--- src/rtl/pe_noc_pkg.sv ---
// Shared NoC definitions: flit type ids, default field widths, packetizer state encoding
// and the flit packing helper used by the PE ports and the router.
package pe_noc_pkg;

    localparam int unsigned MESH_X       = 3;
    localparam int unsigned MESH_Y       = 3;
    localparam int unsigned X_SIZE       = $clog2(MESH_X);
    localparam int unsigned Y_SIZE       = $clog2(MESH_Y);
    localparam int unsigned ID_WIDTH     = 2;
    localparam int unsigned DATA_WIDTH   = 24;
    localparam int unsigned PKT_NO_WIDTH = 4;
    localparam int unsigned CNT_WIDTH    = 16;
    localparam int unsigned TOTAL_WIDTH  = X_SIZE + Y_SIZE + PKT_NO_WIDTH + ID_WIDTH + DATA_WIDTH;

    localparam logic [ID_WIDTH-1:0] FLIT_HEAD = 2'b00;
    localparam logic [ID_WIDTH-1:0] FLIT_BODY = 2'b01;
    localparam logic [ID_WIDTH-1:0] FLIT_TAIL = 2'b11;

    typedef enum logic [1:0] {
        StIdle = 2'd0,
        StHead = 2'd1,
        StBody = 2'd2,
        StTail = 2'd3
    } tx_state_e;

    function automatic logic [TOTAL_WIDTH-1:0] pack_flit(
        input logic [X_SIZE-1:0]       x,
        input logic [Y_SIZE-1:0]       y,
        input logic [PKT_NO_WIDTH-1:0] pkt_no,
        input logic [ID_WIDTH-1:0]     id,
        input logic [DATA_WIDTH-1:0]   data
    );
        return {x, y, pkt_no, id, data};
    endfunction

endpackage

--- src/rtl/pe_packet_tx.sv ---
// PE injection packetizer: head flit, pix_count body flits, tail flit on a valid/ready port.
// Define PE_PACKET_TX_CHECKSUM_EN to carry the body payload sum in the tail instead of the count.
module pe_packet_tx
    import pe_noc_pkg::*;
#(
    parameter int unsigned X                 = MESH_X,
    parameter int unsigned Y                 = MESH_Y,
    parameter int unsigned id_width          = ID_WIDTH,
    parameter int unsigned data_width        = DATA_WIDTH,
    parameter int unsigned pkt_no_field_size = PKT_NO_WIDTH,
    parameter int unsigned cnt_width         = CNT_WIDTH,
    localparam int unsigned x_size           = $clog2(X),
    localparam int unsigned y_size           = $clog2(Y),
    localparam int unsigned total_width      = x_size + y_size + pkt_no_field_size + id_width
                                               + data_width
) (
    input  logic                   clk,
    input  logic                   rstn,
    input  logic                   start,
    input  logic [x_size-1:0]      dst_x,
    input  logic [y_size-1:0]      dst_y,
    input  logic [cnt_width-1:0]   pix_count,
    input  logic [data_width-1:0]  head_data,
    input  logic                   pix_valid,
    output logic                   pix_ready,
    input  logic [data_width-1:0]  pix_data,
    output logic                   w_valid_pe,
    input  logic                   w_ready_pe,
    output logic [total_width-1:0] w_data_pe,
    output logic                   busy,
    output logic                   done,
    output logic [1:0]             state_monitor
);

    tx_state_e                    state_q, state_d;
    logic                         out_valid_q, out_valid_d;
    logic [total_width-1:0]       out_data_q, out_data_d;
    logic [x_size-1:0]            dst_x_q, dst_x_d;
    logic [y_size-1:0]            dst_y_q, dst_y_d;
    logic [cnt_width-1:0]         count_q, count_d;
    logic [cnt_width-1:0]         sent_q, sent_d;
    logic [pkt_no_field_size-1:0] pkt_no_q, pkt_no_d;
    logic                         done_q, done_d;
    logic [data_width-1:0]        tail_payload;
    logic                         out_free, out_hs, pix_left, pix_take;

    function automatic logic [total_width-1:0] make_flit(
        input logic [x_size-1:0]            x,
        input logic [y_size-1:0]            y,
        input logic [pkt_no_field_size-1:0] pkt_no,
        input logic [1:0]                   id,
        input logic [data_width-1:0]        data
    );
        return {x, y, pkt_no, id_width'(id), data};
    endfunction

`ifdef PE_PACKET_TX_CHECKSUM_EN
    logic [data_width-1:0] acc_q, acc_d;
    assign tail_payload = acc_q;
`else
    assign tail_payload = data_width'(count_q);
`endif

    assign out_free = !out_valid_q || w_ready_pe;
    assign out_hs   = out_valid_q && w_ready_pe;
    assign pix_left = (sent_q != count_q);
    // The first pixel may ride on the head handshake so head and body flits stream back to back.
    assign pix_ready = (state_q == StHead || state_q == StBody) && pix_left && out_free;
    assign pix_take  = pix_valid && pix_ready;

    always_comb begin
        state_d     = state_q;
        out_valid_d = out_valid_q;
        out_data_d  = out_data_q;
        dst_x_d     = dst_x_q;
        dst_y_d     = dst_y_q;
        count_d     = count_q;
        sent_d      = sent_q;
        pkt_no_d    = pkt_no_q;
        done_d      = 1'b0;
`ifdef PE_PACKET_TX_CHECKSUM_EN
        acc_d       = acc_q;
`endif
        unique case (state_q)
            StIdle: begin
                if (start) begin
                    dst_x_d     = dst_x;
                    dst_y_d     = dst_y;
                    count_d     = pix_count;
                    sent_d      = '0;
                    out_valid_d = 1'b1;
                    out_data_d  = make_flit(dst_x, dst_y, pkt_no_q, FLIT_HEAD, head_data);
                    state_d     = StHead;
`ifdef PE_PACKET_TX_CHECKSUM_EN
                    acc_d       = '0;
`endif
                end
            end
            StHead, StBody: begin
                if (pix_take) begin
                    out_valid_d = 1'b1;
                    out_data_d  = make_flit(dst_x_q, dst_y_q, pkt_no_q, FLIT_BODY, pix_data);
                    sent_d      = sent_q + cnt_width'(1);
                    state_d     = StBody;
`ifdef PE_PACKET_TX_CHECKSUM_EN
                    acc_d       = acc_q + pix_data;
`endif
                end else if (!pix_left && out_free) begin
                    out_valid_d = 1'b1;
                    out_data_d  = make_flit(dst_x_q, dst_y_q, pkt_no_q, FLIT_TAIL, tail_payload);
                    state_d     = StTail;
                end else if (out_hs) begin
                    out_valid_d = 1'b0;
                    state_d     = StBody;
                end
            end
            StTail: begin
                if (out_hs) begin
                    out_valid_d = 1'b0;
                    pkt_no_d    = pkt_no_q + pkt_no_field_size'(1);
                    done_d      = 1'b1;
                    state_d     = StIdle;
                end
            end
        endcase
    end

    always_ff @(posedge clk or negedge rstn) begin
        if (!rstn) begin
            state_q     <= StIdle;
            out_valid_q <= 1'b0;
            out_data_q  <= '0;
            dst_x_q     <= '0;
            dst_y_q     <= '0;
            count_q     <= '0;
            sent_q      <= '0;
            pkt_no_q    <= '0;
            done_q      <= 1'b0;
`ifdef PE_PACKET_TX_CHECKSUM_EN
            acc_q       <= '0;
`endif
        end else begin
            state_q     <= state_d;
            out_valid_q <= out_valid_d;
            out_data_q  <= out_data_d;
            dst_x_q     <= dst_x_d;
            dst_y_q     <= dst_y_d;
            count_q     <= count_d;
            sent_q      <= sent_d;
            pkt_no_q    <= pkt_no_d;
            done_q      <= done_d;
`ifdef PE_PACKET_TX_CHECKSUM_EN
            acc_q       <= acc_d;
`endif
        end
    end

    assign w_valid_pe    = out_valid_q;
    assign w_data_pe     = out_data_q;
    assign busy          = (state_q != StIdle);
    assign done          = done_q;
    assign state_monitor = state_q;

endmodule

--- config.mk ---
export PLATFORM = asap7
export DESIGN_NAME = pe_packet_tx
export DESIGN_NICKNAME = d
export VERILOG_FILES = /design/src/rtl/pe_noc_pkg.sv /design/src/rtl/pe_packet_tx.sv
export SDC_FILE = /design/constraint.sdc
export NUM_CORES = 1
export LEC_CHECK = 0
export BUFFER_PORTS_ARGS = -buffer_cell BUFx2_ASAP7_75t_R
export CAP_MARGIN = 10
export CORE_MARGIN = 1
export CORE_UTILIZATION = 50
export CORNER = BC
export DETAILED_ROUTE_END_ITERATION = 7
export PLACE_DENSITY = 0.78
export RECOVER_POWER = 100
export SLEW_MARGIN = 40
export SYNTH_ARGS = -nofsm -noshare
export SYNTH_HDL_FRONTEND = slang
export SYNTH_SLANG_ARGS = --single-unit
--- constraint.sdc ---
# times in ps, capacitances in fF
create_clock -name clk -period 720 [get_ports clk]
set_clock_uncertainty 5 [all_clocks]
set_input_delay 108 -clock clk [delete_from_list [all_inputs] [get_ports clk]]
set_output_delay 108 -clock clk [all_outputs]
set_load 2 [all_outputs]
==> impl_results.md, run 1 <==
- Row Count: 42
- Ant. Diodes: 0
- Post-layout util: 61.5%
- Switching power: 0.375 mW
- Setup_tns: 0 ps
- Ys Warns: 1
- # DRC: 0
- Max Slew Vio Count: 0
- Crit path arrival time: 304 ps
- Routed vias/inst: 6.94
- Clock power share: 12.9%
- Post-CTS Setup Repair Bufs: 0
- Clk root buf: BUFx4
- Antenna viol nets, final: 0
- Routed wire per std cell: 2.01 µm
- Die footprint: 183 µm²
- Relative slew margins: 31.7%
- Async SR Flop Fraction: 100%
- Area contributors post-synth: DFFASRHQNx1 (45%), AO21x1 (7.1%), OA211x2 (6.5%)
- Commonest non-fill, non-tap cells in the layout: BUFx2 (118), INVx1 (80), DFFASRHQNx1 (78), TIEHIx1 (78), AO21x1 (54)
- CP delay by family, top: simple AND/OR/NAND/NOR gates
- Multi-input logic area: 30.5 µm²
- Leakage: 35.8 nW
- Clk pin slew, worst setup/hold paths: 20 ps
- Clock Path Buffers: 2
- CP Cell Sequence: XOR2x2 -> OR4x1 -> OR5x1 -> NOR2x1 -> NOR2x1 -> BUFx2
- Syn avg cell area: 0.145 µm²
- TritonCTS Sinks: 78
- Die span in y: 13.5 µm
- Kind of end point of the critical path: primary output
- Share of the synthesized area in the top cell type: 44.5%
- Status: finished, final reports clean
- Synthesized cell area: 66.4 µm²
- Number of H-tree levels: 3
- Iteration-0 DRC Markers: 170
- FMAX: 2400 MHz
- Max Cap Viol: 0
- Yosys reg bits: 78
- GP Congestion: 0.584
- Seq. cell area: 29.6 µm²
- Layout filler cell count: 652
- Yosys top cell by area: DFFASRHQNx1
- P_int: 0.554 mW
- Detailed-route via count: 4,973
- Area Growth Syn to Fin: 20.2%
- CTS resizes: 0
- Final setup violation count: 0
- First-pass GRT wire length: 2.19 mm
- Data required, critical path: 607 ps
- Final worst setup slack: 303 ps
- DRT Wirelength: 1.44 mm
- Die width: 13.5 µm
- Drt pass-1 iters: 4
- Crit path time final: 417 ps
- Min-Delay Path Class: reg -> reg
- Final Cycle Share: 57.9%
- Peak VDD IR: 3150 µV
- Largest net degree at the start of global routing: 79
- WP buf/inv: 1
- R2r setup slk: 337 ps
- CP startpoint kind: register
- Power per cell area: 11,600 nW/µm²
- Tot GR Track Use: 9.44%
- Part of the power in combinational logic: 51.8%
- Critical-path maximum fanout: 22
- Register share of total power: 35.3%
- Main synth FF type: DFFASRHQNx1
- Kind of critical path: reg -> out
- Core box area: 130 µm²
- Commonest non-fill, non-tap cell in the layout: BUFx2
- Layout cell share with drive strength beyond 1: 35.2%
- Vias in the first global route: 4,683
- Cell repeated most along the worst path: NOR2x1
- Sequential element share of the synthesized area: 44.5%
- Pre-CTS setup slack: 362 ps
- Port buffer count: 112
- GRT Residual Overflow: 0
- Top Ports: 113
- Slew at the pin with the worst max-slew slack: 219 ps
- Total CTS buffers: 9
- Initial cell density of the core: 51.2%
- Yosys cell types: 30
- Worst-Skew Late Latency: 48 ps
- RSZ-0062 raised after global routing: false
- Critical path's largest stage delay: 69 ps
- CTS tree: built
- Hold buffers post-CTS: 0
- Final net count: 702
- Switching Fraction: 40.4%
- Hpwl dp: 1.06 mm
- Mapped Cells: 458
- Slowest CP cell: OR5x1
- Hold Violations, Final: 0
[kinds of logic (layout without fill, tap and decap cells)]
kind of cell,after synthesis,count (layout),synth area share (%)
AOI/OAI and AO/OA,158,158,29.1
xor gates and xnor gates,21,21,5.07
buffers and inverters,115,213,9.59
DFF,78,78,44.5
other,1,78,0.0658
and+or+nand+nor,85,85,11.7
[final cells by class]
cell class | instances | share of cell area (%)
Multi-Input combinational cell | 264 | 38.1
Clock inverter | 3 | 0.347
Sequential cell | 78 | 37.0
Timing Repair Buffer | 118 | 10.8
Tie cell | 78 | 4.27
Inverter | 80 | 4.38
Tap cell | 84 | 3.07
Clock buffer | 12 | 2.03
[power by group through the flow]
stage / sequential (mW) / combinational (mW) / clock (mW)
after global routing: 0.332 / 0.502 / 0.125
final: 0.328 / 0.481 / 0.120
after detailed placement: 0.332 / 0.483 / 0
after global placement: 0.330 / 0.471 / 0
after CTS: 0.327 / 0.484 / 0.121
after floorplan: 0.310 / 0.422 / 0
[per-stage QoR]
step | hold slack (ps) | instance area, µm² | power [mW] | instances
2_1_floorplan | 34.5 | 69.8 | 0.732 | 535
3_3_place_gp | 35.6 | 77.6 | 0.802 | 697
3_5_place_dp | 35.6 | 78.1 | 0.815 | 700
4_1_cts | 34.0 | 80.0 | 0.932 | 715
5_1_grt | 34.8 | 79.9 | 0.960 | 717
6_report | 34.3 | 79.9 | 0.928 | 717
[Yosys cell counts, drive strengths merged (4+ instances only)]
cell,number
AND2,11
AOI221,16
OR3,5
OA31,8
BUF,35
INV,80
AO22,10
NOR2,29
DFFASRHQN,78
OR5,4
XOR2,20
OA21,7
OAI21,13
AO21,54
AND3,23
OR4,6
OA211,37
AOI21,8
OR2,4
[layer usage]
layer  share of wire [%]  routed length, µm  track usage [%]
M5                   6.6                 95             4.22
M2                    35                500             20.7
M7                     0                  0                0
M6                     0                  0                0
M4                   9.4                135             2.65
M3                    49                706             18.9
[registers in the layout, summed over array words and instances (netlist names)]
name,cells
count_q,16
done,1
dst_x_q,2
dst_y_q,2
pkt_no_q,4
sent_q,16
state_monitor,2
w_data_pe,34
w_valid_pe,1
[final timing paths]
kind | startpoint | to | depth (start not counted)
hold reg to reg | pkt_no_q[3] | w_data_pe[29] | 1
hold / removal | pkt_no_q[3] | w_data_pe[29] | 1
max in group asynchronous | rstn | w_data_pe[10] | 3
setup / recovery | sent_q[12] | pix_ready | 6
min in group asynchronous | rstn | dst_y_q[0] | 1
setup reg to reg | sent_q[12] | sent_q[14] | 8
Power figures use the tool's default switching activity.
==> run 2, diff against run 1 <==
Clock period 720 ps to 425 ps, I/O delays scaled along.
==> run 2 against run 1 <==
Compared with the run above: critical endpoint unchanged; setup slack worse by 220 ps; routed wire length is 2.5% lower; count of clock-buffer cells in the layout up 2; die area did not move; design area is 0.22% lower; total power up 67%; sequential power rose by 70%.
==> impl_results.md, run 2 (same netlist as run 1, synthesis figures left out) <==
- Port buffer count: 112
- WP buf/inv: 2
- GRT Residual Overflow: 0
- Hpwl dp: 1.06 mm
- Finished Layout Cells: 716
- TritonCTS Sinks: 78
- Slowest CP cell: DFFASRHQNx1
- R2r setup slk: 96 ps
- Die width: 13.5 µm
- Detailed-route via count: 4,965
- Critical path's largest stage delay: 58 ps
- GP Congestion: 0.597
- Status: finished, final reports clean
- Clk root buf: BUFx4
- Crit path time final: 341 ps
- Reg2reg path depth: 7
- CTS tree: built
- Core box area: 130 µm²
- Drt pass-1 iters: 4
- Clock Path Buffers: 2
- Data required, critical path: 356 ps
- Die footprint: 183 µm²
- Layout filler cell count: 705
- Final worst setup slack: 84.1 ps
- Total CTS buffers: 9
- Row Count: 42
- Final setup violation count: 0
- Area Growth Syn to Fin: 20.0%
- Multi-input logic area: 30.5 µm²
- Routed wire per std cell: 1.96 µm
- Tot GR Track Use: 9.40%
- Ant. Diodes: 0
- Stages on worst setup path: 7
- Iteration-0 DRC Markers: 92
- Setup_tns: 0 ps
- Leakage: 35.7 nW
- Final Cycle Share: 80.2%
- Routed vias/inst: 6.93
- Min-Delay Path Class: in -> async
- CP Cell Sequence: XOR2x2 -> OR4x1 -> OR5x1 -> BUFx2 -> NOR2x1 -> NOR2x1 -> BUFx2
- First-pass GRT wire length: 2.19 mm
- Critical-path maximum fanout: 21
- Die span in y: 13.5 µm
- Number of H-tree levels: 3
- CP startpoint kind: register
- Hold Violations, Final: 0
- Hold buffers post-CTS: 0
- CTS resizes: 0
- Power per cell area: 19,500 nW/µm²
- # DRC: 0
- Max reg flops: 34
- Layout cell share with drive strength beyond 1: 35.1%
- Vias in the first global route: 4,642
- Pre-CTS setup slack: 108 ps
- Crit path arrival time: 272 ps
- Relative slew margins: 56.7%
- Initial cell density of the core: 51.2%
- RSZ-0062 raised after global routing: false
- FMAX: 2930 MHz
- Final net count: 702
- Kind of critical path: reg -> out
- Commonest non-fill, non-tap cells in the layout: BUFx2 (119), INVx1 (80), DFFASRHQNx1 (78), TIEHIx1 (78), AO21x1 (54)
- DRT Wirelength: 1.40 mm
- Kind of end point of the critical path: primary output
- Max Slew Vio Count: 0
- Slew at the pin with the worst max-slew slack: 138 ps
- Seq. cell area: 29.6 µm²
- Peak VDD IR: 5250 µV
- Largest net degree at the start of global routing: 79
- Worst-Skew Late Latency: 47 ps
- Post-CTS Setup Repair Bufs: 0
- Post-layout util: 61.4%
- Commonest non-fill, non-tap cell in the layout: BUFx2
- CP delay by family, top: simple AND/OR/NAND/NOR gates
- Antenna viol nets, final: 0
- Inst Count DP: 700
- Max Cap Viol: 0
- Top Ports: 113
- Clk pin slew, worst setup/hold paths: 16 ps
run 2: changes by cell type in the layout (fill, tap and decap cells not counted), sizes merged:
cell,change
BUF,+2
INV,-3
run 2: layout make-up:
class	count	area share, %
sequential	78	37.1
tap	84	3.07
inverter	80	4.39
tie	78	4.28
timing repair buffer	118	10.8
multi-input combinational	264	38.2
clock buffer	14	2.14
run 2: final timing paths:
path                                    from            end
worst max-delay path               sent_q[5]      pix_ready
worst min-delay path                    rstn     dst_x_q[1]
worst max register to register    sent_q[12]     sent_q[10]
worst min register to register   pkt_no_q[3]  w_data_pe[29]
max in group asynchronous               rstn  w_data_pe[19]
min in group clk                pix_count[7]     count_q[7]
run 2: metal layers:
layer,wire [µm],GRT usage [%]
M4,152,2.14
M2,467,21.2
M3,685,18.5
M6,0,0
M5,97,4.41
M7,0,0
run 2: power breakdown:
group	switching (mW)	internal, mW
Combinational	0.409	0.401
Clock	0.0877	0.0986
Sequential	0.124	0.432
run 2: metrics by stage:
| step | hold WS, ps | total power, mW | instance area (µm²) |
|---|---|---|---|
| floorplan | 34.5 | 1.24 | 69.8 |
| global placement | 35.5 | 1.36 | 77.9 |
| detailed placement | 35.8 | 1.37 | 77.9 |
| CTS | 22.4 | 1.55 | 79.6 |
| global route | 19.5 | 1.60 | 79.7 |
| finish | 19.2 | 1.55 | 79.7 |
==> run 3, diff against run 2 <==
Settings changed: ABC_AREA set to 1, PLACE_DENSITY 0.78 to 0.8.
Clock period 425 ps to 280 ps, I/O delays scaled along.
==> run 3 against run 2 <==
Compared with the run above: first-iteration DRC count down 16%; global-route usage grew 0.36 points; non-clock buffer count is 74 higher; combinational power grew 130%; utilization rose by 2.9 points; setup slack worse by 70 ps; sequential share of layout area shrank 6.2 points; routed wire length up 14%; design area up 20%; register-to-register slack got worse by 81 ps; count of clock-buffer cells in the layout fell by 1; cell count rose by 24%; critical endpoint unchanged; highest routed layer unchanged.
==> impl_results.md, run 3 <==
- GRT Residual Overflow: 0
- Row Count: 45
- Commonest non-fill, non-tap cell in the layout: BUFx2
- Top Ports: 113
- Final worst setup slack: 14.1 ps
- Area contributors post-synth: DFFASRHQNx1 (39%), OAI21x1 (11%), NAND2x1 (7.7%)
- Routed vias/inst: 6.27
- CTS tree: built
- Iteration-0 DRC Markers: 77
- Max Slew Vio Count: 0
- Slew at the pin with the worst max-slew slack: 287 ps
- # DRC: 0
- Area Growth Syn to Fin: 26.3%
- Final setup violation count: 0
- Routed wire per std cell: 1.79 µm
- Synth cell count leaders: DFFASRHQNx1 (78), INVx1 (75), OAI21x1 (72)
- Power per cell area: 30,300 nW/µm²
- Critical-path maximum fanout: 6
- Ant. Diodes: 0
- Max Cap Viol: 0
- Inst Count DP: 823
- Peak VDD IR: 8060 µV
- Top-count cell post-synth: DFFASRHQNx1
- Vias in the first global route: 5,387
- Port buffer count: 112
- Data required, critical path: 233 ps
- Crit path arrival time: 219 ps
- Clk root buf: BUFx4
- Clock Path Buffers: 2
- Final net count: 868
- GP Congestion: 0.578
- Commonest non-fill, non-tap cells in the layout: BUFx2 (153), DFFASRHQNx1 (78), TIEHIx1 (78)
- TritonCTS Sinks: 78
- Core box area: 149 µm²
- Max reg flops: 34
- Syn avg cell area: 0.139 µm²
- Die span in y: 14.3 µm
- Die footprint: 205 µm²
- Placed instance area: 89.9 µm²
- Layout cell share with drive strength beyond 1: 33.1%
- Leakage: 47.6 nW
- Yosys reg bits: 78
- Main synth FF type: DFFASRHQNx1
- Async SR Flop Fraction: 100%
- Synthesized cell area: 75.8 µm²
- Ys Warns: 1
- Kind of end point of the critical path: primary output
- Detailed-route via count: 5,584
- Die width: 14.3 µm
- Finished Layout Cells: 890
- Relative slew margins: 10.3%
- Clk pin slew, worst setup/hold paths: 20 ps
- Drt pass-1 iters: 3
- Hpwl dp: 1.22 mm
- Final Cycle Share: 94.9%
- Tot GR Track Use: 9.76%
- Reg2reg path depth: 10
- Layout filler cell count: 757
- Sequential element share of the synthesized area: 39.0%
- Status: finished, final reports clean
- Number of H-tree levels: 3
- Kind of critical path: reg -> out
- CP startpoint kind: register
- Design area: 95.8 µm²
- Hold Violations, Final: 0
- Post-layout util: 64.3%
- Min-Delay Path Class: in -> reg
- Setup_tns: 0 ps
- Yosys top cell by area: DFFASRHQNx1
- Initial cell density of the core: 50.9%
- FMAX: 3760 MHz
- Total CTS buffers: 9
- Antenna viol nets, final: 0
- Pre-CTS setup slack: 30.7 ps
- RSZ-0062 raised after global routing: false
- Worst-Skew Late Latency: 49 ps
- Yosys cell types: 26
- Crit path time final: 266 ps
- Largest net degree at the start of global routing: 79
- Mapped Cells: 547
- First-pass GRT wire length: 2.57 mm
- Share of the synthesized area in the top cell type: 39.0%
- Hold Path Stages: 3
- DRT Wirelength: 1.60 mm
run 3: changes by cell type after synthesis, moves of 16 or more:
cell	delta
NOR2x1	+26
NAND2x1	+65
NAND3x1	+19
OAI21x1	+59
AND3x1	-20
AOI221x1	-16
OA211x2	-37
run 3: layer usage:
layer / share of wire, % / vias to the layer above / track usage, % / wire [µm]
M7: 0 / - / 0 / 0
M6: 0 / 0 / 0 / 0
M5: 4.8 / 0 / 3.87 / 76
M4: 9.1 / 74 / 2.41 / 145
M3: 51 / 299 / 20.3 / 814
M2: 35 / 3052 / 21.0 / 559
M1: - / 2159 / - / -
run 3: cell type report:
cell class,count,area [µm²],share of cell area [%]
tap,90,2.62,2.74
sequential,78,29.6,30.9
inverter,76,3.32,3.47
clock buffer,13,1.79,1.87
timing repair buffer,192,14.6,15.3
multi-input combinational,360,40.2,41.9
tie,78,3.41,3.56
clock inverter,3,0.262,0.274
run 3: kinds of logic (layout without fill, tap and decap cells):
family	Yosys count	count (layout)	share of synthesized area, %
buffers and inverters	108	284	8.02
and+or+nand+nor	153	153	19.9
xor gates and xnor gates	41	41	8.69
AOI/OAI and AO/OA	166	166	24.4
DFF	78	78	39.0
other	1	78	0.0577
run 3: path summary, 6_finish.rpt:
kind	start	end	slack, ps
setup / recovery	state_monitor[0]	pix_ready	14
hold / removal	head_data[16]	w_data_pe[16]	3
setup reg to reg	sent_q[13]	w_data_pe[20]	14
hold reg to reg	pkt_no_q[0]	w_data_pe[26]	33
max in group asynchronous	rstn	sent_q[12]	148
min in group asynchronous	rstn	w_data_pe[17]	55
run 3: worst max-delay path: stages (launching register included):
cell and delay (ps):
DFFASRHQNx1 53, AND2x2 26, NOR2x2 8, INVx1 8, AO21x2 24, AOI21x1 15, BUFx6f 16, BUFx2 15
run 3: what timing repair did:
action	in CTS	in global routing
endpoints found under the hold margin	22	7
endpoints found under the setup margin	1	1
pin swaps	0	1
cloned	0	0
gates resized for setup	1	3
hold buffers	22	7
setup buffers	16	6
run 3: power by group:
group	switching, mW	internal, mW
sequential	0.0985	0.633
clock	0.153	0.171
combinational	1.06	0.792
total	1.31	1.60
run 3: per-stage QoR:
stage / hold slack [ps] / power [mW]
floorplan: 20.1 / 2.21
global placement: 32.6 / 2.48
detailed placement: 32.9 / 2.51
CTS: 0.0325 / 2.89
global route: 0.0797 / 3.01
finish: 3.04 / 2.91
